$ cat src/rtl/week_5_encoder_rr_arbiter.sv
// Round-robin arbiter for 4 requesters with registered one-hot grant and
// encoded index (0001->00, 0010->01, 0100->10, 1000->11).
// Ports:
//   clk         rising-edge clock
//   rst         synchronous active-high reset
//   req[3:0]    request lines, req[i]=1 means requester i wants the resource
//   done        current owner finished (only looked at while granted)
//   grant[3:0]  one-hot grant, 0000 when idle
//   grant_idx   encoded grant index, 00 when idle
//   grant_valid some requester owns the resource
//   timeout     one-cycle pulse after an owner was forcibly released
module week_5_encoder_rr_arbiter #(
    parameter int unsigned MAX_HOLD = 8
) (
    input  logic       clk,
    input  logic       rst,
    input  logic [3:0] req,
    input  logic       done,
    output logic [3:0] grant,
    output logic [1:0] grant_idx,
    output logic       grant_valid,
    output logic       timeout
);

    localparam int unsigned CNT_RAW   = $clog2(MAX_HOLD + 1);
    localparam int unsigned CNT_W     = (CNT_RAW == 0) ? 1 : CNT_RAW;
    localparam int unsigned HOLD_LAST = (MAX_HOLD == 0) ? 0 : MAX_HOLD - 1;

    typedef enum logic {
        S_IDLE  = 1'b0,
        S_GRANT = 1'b1
    } state_t;

    state_t             state_q, state_d;
    logic [3:0]         grant_q, grant_d;
    logic [1:0]         grant_idx_q, grant_idx_d;
    logic               grant_valid_q, grant_valid_d;
    logic               timeout_q, timeout_d;
    logic [1:0]         ptr_q, ptr_d;
    logic [CNT_W-1:0]   hold_cnt_q, hold_cnt_d;

    logic               pick_found;
    logic [1:0]         pick_idx;
    logic [1:0]         cand;
    logic               rel_done;
    logic               rel_withdraw;
    logic               rel_max;
    logic               release_c;

    // Circular first-set search starting at ptr.
    always_comb begin
        pick_found = 1'b0;
        pick_idx   = 2'd0;
        cand       = 2'd0;
        for (int k = 0; k < 4; k++) begin
            cand = ptr_q + 2'(k);
            if (!pick_found && req[cand]) begin
                pick_found = 1'b1;
                pick_idx   = cand;
            end
        end
    end

    // Release conditions for the current owner.
    always_comb begin
        rel_done     = done;
        rel_withdraw = !req[grant_idx_q];
        rel_max      = (MAX_HOLD != 0) && (hold_cnt_q == CNT_W'(HOLD_LAST));
        release_c    = rel_done || rel_withdraw || rel_max;
    end

    // Next-state and output logic.
    always_comb begin
        state_d       = state_q;
        grant_d       = grant_q;
        grant_idx_d   = grant_idx_q;
        grant_valid_d = grant_valid_q;
        timeout_d     = 1'b0;
        ptr_d         = ptr_q;
        hold_cnt_d    = hold_cnt_q;

        case (state_q)
            S_IDLE: begin
                if (pick_found) begin
                    grant_d       = 4'b0001 << pick_idx;
                    grant_idx_d   = pick_idx;
                    grant_valid_d = 1'b1;
                    hold_cnt_d    = '0;
                    state_d       = S_GRANT;
                end
            end
            S_GRANT: begin
                if (release_c) begin
                    grant_d       = 4'b0000;
                    grant_idx_d   = 2'd0;
                    grant_valid_d = 1'b0;
                    hold_cnt_d    = '0;
                    ptr_d         = grant_idx_q + 2'd1;
                    // Forced release only when nothing else would have released.
                    timeout_d     = rel_max && !rel_done && !rel_withdraw;
                    state_d       = S_IDLE;
                end else begin
                    hold_cnt_d    = CNT_W'(hold_cnt_q + 1'b1);
                end
            end
            default: begin
                state_d = S_IDLE;
            end
        endcase
    end

    // State registers.
    always_ff @(posedge clk) begin
        if (rst) begin
            state_q       <= S_IDLE;
            grant_q       <= 4'b0000;
            grant_idx_q   <= 2'd0;
            grant_valid_q <= 1'b0;
            timeout_q     <= 1'b0;
            ptr_q         <= 2'd0;
            hold_cnt_q    <= '0;
        end else begin
            state_q       <= state_d;
            grant_q       <= grant_d;
            grant_idx_q   <= grant_idx_d;
            grant_valid_q <= grant_valid_d;
            timeout_q     <= timeout_d;
            ptr_q         <= ptr_d;
            hold_cnt_q    <= hold_cnt_d;
        end
    end

    assign grant       = grant_q;
    assign grant_idx   = grant_idx_q;
    assign grant_valid = grant_valid_q;
    assign timeout     = timeout_q;

endmodule

$ cat config.mk
export PLATFORM = ihp-sg13g2
export DESIGN_NAME = week_5_encoder_rr_arbiter
export DESIGN_NICKNAME = d
export VERILOG_FILES = /design/src/rtl/week_5_encoder_rr_arbiter.sv
export SDC_FILE = /design/constraint.sdc
export NUM_CORES = 1
export LEC_CHECK = 0
export BUFFER_PORTS_ARGS = -buffer_cell sg13g2_buf_2
export CORE_AREA = 18 18 81 84
export CTS_CLUSTER_SIZE = 6
export DETAILED_ROUTE_END_ITERATION = 8
export DIE_AREA = 0 0 99 102
export PLACE_DENSITY = 0.76
export SYNTH_ARGS = -nofsm -noshare
export SYNTH_HDL_FRONTEND = slang
export SYNTH_SLANG_ARGS = --single-unit
$ cat constraint.sdc
create_clock -name clk -period 1.2 [get_ports clk]
set_clock_uncertainty 0.05 [all_clocks]
set_input_delay 0.18 -clock clk [delete_from_list [all_inputs] [get_ports clk]]
set_output_delay 0.18 -clock clk [all_outputs]
set_load 0.02 [all_outputs]
==> results of run 1 <==
[power by group through the flow]
stage               registers [uW]  clock network [uW]  logic [uW]
floorplan                      740                   0        95.6
global placement               733                   0         140
detailed placement             734                   0         144
CTS                            725                 198         145
global route                   726                 224         161
finish                         725                 192         146
[logic make-up after synthesis]
family | after synthesis | share of synthesized area
compound gates | 27 | 0.155
xor+xnor | 1 | 0.00832
flops | 15 | 0.421
simple gates | 54 | 0.318
other cells | 1 | 0.00416
buf+inv | 15 | 0.0717
mux | 1 | 0.0218
[flip-flops by register name (all words and copies together), names as in the netlist]
name	flops
grant	4
state_q	1
timeout	1
grant_idx	2
ptr_q	2
grant_valid	1
hold_cnt_q	4
[worst reg2reg max path, stage delays in order (launching register included)]
cell and delay (ns):
dfrbpq_1 0.20, mux4_1 0.23, nor2b_2 0.20, buf_1 0.15
a22oi_1 0.10, o21ai_1 0.06
[cell usage in the layout (no fill, tap or decap)]
| cell type | instances |
|---|---|
| buf_2 | 19 |
| dfrbpq_1 | 15 |
| tiehi | 15 |
| inv_1 | 11 |
| a21oi_1 | 11 |
| buf_1 | 10 |
| nor2b_1 | 8 |
| o21ai_1 | 8 |
| nand4_1 | 7 |
| nand2_1 | 6 |
| nor2_1 | 5 |
| nand3b_1 | 5 |
| a22oi_1 | 5 |
| nand3_1 | 4 |
| a221oi_1 | 3 |
| or4_1 | 3 |
| nand2b_1 | 2 |
| and3_1 | 2 |
| nor2b_2 | 2 |
| and2_1 | 2 |
| or4_2 | 2 |
| nor3_1 | 2 |
| nor4_1 | 1 |
| mux4_1 | 1 |
| nor2_2 | 1 |
| or2_1 | 1 |
| and4_1 | 1 |
| xor2_1 | 1 |
| buf_8 | 1 |
[synth_stat cells]
master	count
nand4_1	7
buf_2	1
tiehi	1
nor2_2	1
a221oi_1	3
nor4_1	1
a22oi_1	5
nor2b_2	2
or4_1	3
nand3b_1	5
buf_8	2
and3_1	2
inv_1	10
nand3_1	4
buf_1	2
nand2b_1	2
o21ai_1	8
mux4_1	1
or4_2	2
dfrbpq_1	15
nor3_1	2
xor2_1	1
or2_1	1
a21oi_1	11
nor2_1	5
nand2_1	6
nor2b_1	8
and2_1	2
and4_1	1
[through the flow]
step,hold slack (ns),power [uW]
4_1_cts,0.228,1070
6_report,0.244,1060
2_1_floorplan,0.213,835
5_1_grt,0.245,1110
3_3_place_gp,0.228,872
3_5_place_dp,0.241,878
[metal layers]
| metal | vias up | part of all wire |
|---|---|---|
| Metal1 | 490 | - |
| Metal5 | - | 0 |
| Metal2 | 415 | 0.52 |
| Metal4 | 0 | 0.020 |
| Metal3 | 16 | 0.46 |
[cell type report]
| type | instances | area share |
|---|---|---|
| multi-input combinational | 83 | 0.428 |
| inverter | 10 | 0.0265 |
| tie | 15 | 0.0531 |
| sequential | 15 | 0.358 |
| timing repair buffer | 25 | 0.109 |
| clock inverter | 1 | 0.00265 |
| clock buffer | 5 | 0.0221 |
[worst paths after layout]
check                           cells past startpoint                        from  slack, ns                    endpoint
worst max register to register                      5   grant_idx[0]$_SDFFE_PP0P_       0.08       grant[1]$_SDFFE_PP0P_
worst min register to register                      2  hold_cnt_q[3]$_SDFFE_PP0P_       0.25  hold_cnt_q[3]$_SDFFE_PP0P_
worst min-delay path                                4                        done       0.24    grant_valid$_SDFFE_PP0P_
worst max-delay path                                5   grant_idx[0]$_SDFFE_PP0P_       0.08       grant[1]$_SDFFE_PP0P_
==> summary.md, run 1 <==
| Metric | Value |
|---|---|
| Worst-margin pin slew | 0.235 ns |
| CTS clock-pin slew for the worst setup and hold paths | around 0.050 ns |
| CTS root buf | buf_2 |
| Max stage delay on crit path | around 0.23 ns |
| Fraction of power spent switching nets | 0.195 |
| Fin. Hold Viols | 0 |
| Global Route Usage Sum | 0.0507 |
| Synth cell types | 29 |
| Non-Filler Instances | 154 |
| Status | completed |
| # hold bufs at CTS | 0 |
| Initial antenna violation count | 0 |
| DRC violations left | 0 |
| Area post-placement | approximately 2000 um^2 |
| Clock Latency Late Sink | 0.18 ns |
| GRT Max-Usage Layer | Metal2 |
| Pwr dens | around 520 nW/um^2 |
| Max_cap viols | 0 |
| Sequential power share | 0.682 |
| Die ar. | 10100 um^2 |
| Fillcell total | 242 |
| GR Util Metal3 | 0.0784 |
| Synthesis-to-finish area growth | 17.5% |
| RSZ-0062 raised after global routing | false |
| Finished Cell Area | 2050 um^2 |
| HPWL after detailed placement | 2570 um |
| Final Wtd Congestion | 0.475 |
| Fin util | 0.511 |
| Area of the multi-input gates | 878 um^2 |
| Setup violations, final | 0 |
| CP delay by family, top | multiplexers |
| Final worst path period share | 0.933 |
| PostCTS Resize Cnt | 0 |
| WP data arrival | 1.12 ns |
| Relative slew slack | 0.906 |
| Metal3 WL | 1500 um |
| Total negative slack | 0 ns |
| Metal4 WL | 65 um |
| Area leader, netlist | dfrbpq_1 |
| Clock power share | 0.180 |
| N_taps | 0 |
| CP cell instances | mux4_1 > nor2b_2 > buf_1 > a22oi_1 > o21ai_1 |
| Startpoint types | flop |
| GR Util Metal4 | 0 |
| Routed len/inst | approximately 21 um |
| Effective utilization at floorplan | 0.435 |
| Worst setup slack after layout | about 0.08 ns |
| Worst setup EP type | flop |
| Crit-path max FO | 8 |
| Antenna-violating nets left | 0 |
| Wl on Metal2 | 1700 um |
| Num CTS Buffers | 5 |
| Synth top area cells | dfrbpq_1 (42%), a21oi_1 (5.7%), nand4_1 (4.4%) |
| Storage cell area | 735 um^2 |
| Syn. warnings | 1 |
| Drt initial violations | 100 |
| Fmax | 0.893 GHz |
| Max Buffers Root-to-Sink | 2 |
| #FFs+latches synth | 15 |
| First-pass GRT wire length | 5500 um |
| Ports | 15 |
| P_int | around 860 uW |
| Synth Area per Inst | 15.3 um^2 |
| Post-CTS setup buffers | 0 |
| Post-synthesis cell area | roughly 1700 um^2 |
| Vias | between 900 and 1k |
| Pins over their fanout limit | 0 |
| Post-Synthesis Cells | 114 |
| # diodes | 0 |
| Dpl cells | between 100 and 150 |
| Fraction of layout cells with a size suffix above 1 | 0.162 |
| Largest net degree at the start of global routing | 9 |
| CP max-delay cell | mux4_1 |
| Initial DRT Pass Iterations | 4 |
| Vias in the first global route | 908 |
| Comb pwr share | 0.138 |
| Grt total ovfl | 0 |
| Slew Viols, Final | 0 |
| CTS Sinks | 15 |
| Die H | 102 um |
| GR Util Metal2 | 0.129 |
| H-tree lvl count | 2 |
| Die Width | 99 um |
| Required time worst endpoint | 1.20 ns |
| Maximum VDD drop | 2830 uV |
| Port-buffer cells | 14 |
| Tmin final | 1.12 ns |
| Total Routed Length | between 3000 and 4000 um |
| CTS tree | built |
| Site Rows | 17 |
| Core ar. | 4010 um^2 |
| DP Worst Slack | 0.0613 ns |
| Drt via density | 5.98 |
| Seq/Total Area, Yosys | 0.421 |
| Top-area cell type share of the netlist area | 0.421 |
| Fin nets | 162 |
| Buf/Inv on CP | 1 |
| Net switching power | 207 uW |
| WS Path Type | flop to flop |
| Hold WC Path Type | primary input to flop |
| Leak | 0.129 uW |
No activity file was read; power rests on OpenSTA's default activity.
==> inputs of run 2 (changes only) <==
--- a/config.mk
+++ b/config.mk
@@ -5,12 +5,13 @@
 export SDC_FILE = /design/constraint.sdc
 export NUM_CORES = 1
 export LEC_CHECK = 0
-export BUFFER_PORTS_ARGS = -buffer_cell sg13g2_buf_2
 export CORE_AREA = 18 18 81 84
 export CTS_CLUSTER_SIZE = 6
 export DETAILED_ROUTE_END_ITERATION = 8
 export DIE_AREA = 0 0 99 102
-export PLACE_DENSITY = 0.76
+export DONT_BUFFER_PORTS = 1
+export PLACE_DENSITY = 0.72
+export REMOVE_ABC_BUFFERS = 1
 export SYNTH_ARGS = -nofsm -noshare
 export SYNTH_HDL_FRONTEND = slang
 export SYNTH_SLANG_ARGS = --single-unit
==> run 2 against run 1 <==
Net effect: register-to-register slack better by 0.02 ns; final area down 6.1%; fmax up 2.0%; utilization down 3.1 points; clock-buffer cell count unchanged; critical path type unchanged; wire length up 5.3%; highest routed layer unchanged; critical endpoint is now grant_valid$_SDFFE_PP0P_; critical path depth unchanged; clock power up 7%; worst hold slack worse by 0.13 ns.
==> summary.md, run 2 (synthesis gave the netlist of run 1 again) <==
| Metric | Value |
|---|---|
| Pins over their fanout limit | 0 |
| Core ar. | around 4000 um^2 |
| H-tree lvl count | 2 |
| Die ar. | 10100 um^2 |
| Max_cap viols | 0 |
| Fin. Hold Viols | 0 |
| Setup violations, final | 0 |
| Status | completed |
| Worst hold slack | between 0.1 and 0.15 ns |
| Site Rows | 17 |
| First-pass GRT wire length | 5460 um |
| Slew Viols, Final | 0 |
| Grt total ovfl | 0 |
| DRC violations left | 0 |
| Ports | 15 |
| Storage cell area | 735 um^2 |
| Drt initial violations | 84 |
| Synthesis-to-finish area growth | 10.3% |
| Drt via density | 6.27 |
| Area of the multi-input gates | 878 um^2 |
| Worst setup EP type | flop |
| Dpl cells | 130 |
| CTS clock-pin slew for the worst setup and hold paths | 0.06 ns |
| Most frequent cells in the layout | dfrbpq_1 (15), tiehi (15), inv_1 (11), a21oi_1 (11), buf_1 (9) |
| Required time worst endpoint | about 1.2 ns |
| Effective utilization at floorplan | 0.435 |
| Final Wtd Congestion | 0.511 |
| WP data arrival | 1.09 ns |
| Hold WC Path Type | primary input to flop |
| Largest net degree at the start of global routing | 22 |
| Tmin final | approximately 1.1 ns |
| Fin nets | 148 |
| Routed len/inst | 24.6 um |
| CTS tree | built |
| Global Route Usage Sum | 0.0509 |
| Initial antenna violation count | 0 |
| Max Buffers Root-to-Sink | 2 |
| Vias in the first global route | 871 |
| Num CTS Buffers | 5 |
| RSZ-0062 raised after global routing | false |
| Total Routed Length | 3440 um |
| Maximum VDD drop | 4640 uV |
| Pwr dens | about 550 nW/um^2 |
| Fraction of layout cells with a size suffix above 1 | 0.0714 |
| Total negative slack | 0 ns |
| CTS Sinks | 15 |
| Startpoint types | flop |
| Relative slew slack | 0.912 |
| Final worst path period share | 0.915 |
| Clock Latency Late Sink | 0.19 ns |
| Die Width | 99 um |
| # diodes | 0 |
| Fillcell total | 247 |
| Leak | 0.135 uW |
| Die H | about 100 um |
| Non-Filler Instances | 140 |
| Vias | 878 |
| Fmax | 0.911 GHz |
| Antenna-violating nets left | 0 |
| Worst-margin pin slew | 0.221 ns |
| Initial DRT Pass Iterations | 4 |
| Crit-path max FO | 5 |
| Port-buffer cells | 0 |
| Pwr Total | 1050 uW |
| WS Path Type | flop to flop |
| CTS root buf | buf_2 |
| HPWL after detailed placement | 2590 um |
| N_taps | 0 |
[run 2: where the power goes]
part,total [uW],internal [uW],switching (uW)
registers,733,707,25.5
logic,115,51.8,63.5
clock network,206,85.0,121
total,1050,844,210
[run 2: critical path: stages, from the launching register on]
cell and delay [ns]:
dfrbpq_1 0.20, mux4_1 0.23, nor2b_2 0.15, buf_1 0.10, nand2_1 0.06, a221oi_1 0.16
[run 2: metrics by stage]
stage               setup slack [ns]   util  cell area (um^2)
finish                         0.103  0.480              1930
global route                  0.0104  0.480              1930
CTS                           0.0636  0.472              1890
detailed placement             0.105  0.456              1830
global placement               0.155  0.456              1830
floorplan                     0.0919      -              1780
[run 2: cell type report]
type                    count  area share
clock buffers               5      0.0236
multi-input cells          83       0.456
clock inverters             1     0.00283
tie cells                  15      0.0566
flip-flops and latches     15       0.382
inverters                  10      0.0283
repair buffers             11      0.0509
[run 2: path summary, 6_finish.rpt]
kind	start	end	slack, ns	depth (start not counted)
max	grant_idx[0]$_SDFFE_PP0P_	grant_valid$_SDFFE_PP0P_	0.10	5
min reg2reg	hold_cnt_q[3]$_SDFFE_PP0P_	hold_cnt_q[3]$_SDFFE_PP0P_	0.25	2
min	rst	ptr_q[0]$_SDFFE_PP0P_	0.11	2
max reg2reg	grant_idx[0]$_SDFFE_PP0P_	grant_valid$_SDFFE_PP0P_	0.10	5
[run 2: per-layer routing]
| layer | wire [um] | vias up | part of all wire | track usage |
|---|---|---|---|---|
| Metal1 | - | 461 | - | - |
| Metal3 | 1640 | 32 | 0.48 | 0.0862 |
| Metal2 | 1610 | 385 | 0.47 | 0.120 |
| Metal4 | 190 | 0 | 0.055 | 0 |
| Metal5 | 0 | - | 0 | 0 |
[run 2: repair_timing]
item | 4_1_cts | 5_1_grt
hold buffers | 1 | 1
hold endpoints to repair | 1 | 4
setup buffers | 0 | 2
setup endpoints to repair | 0 | 2
gates resized for setup | 0 | 0
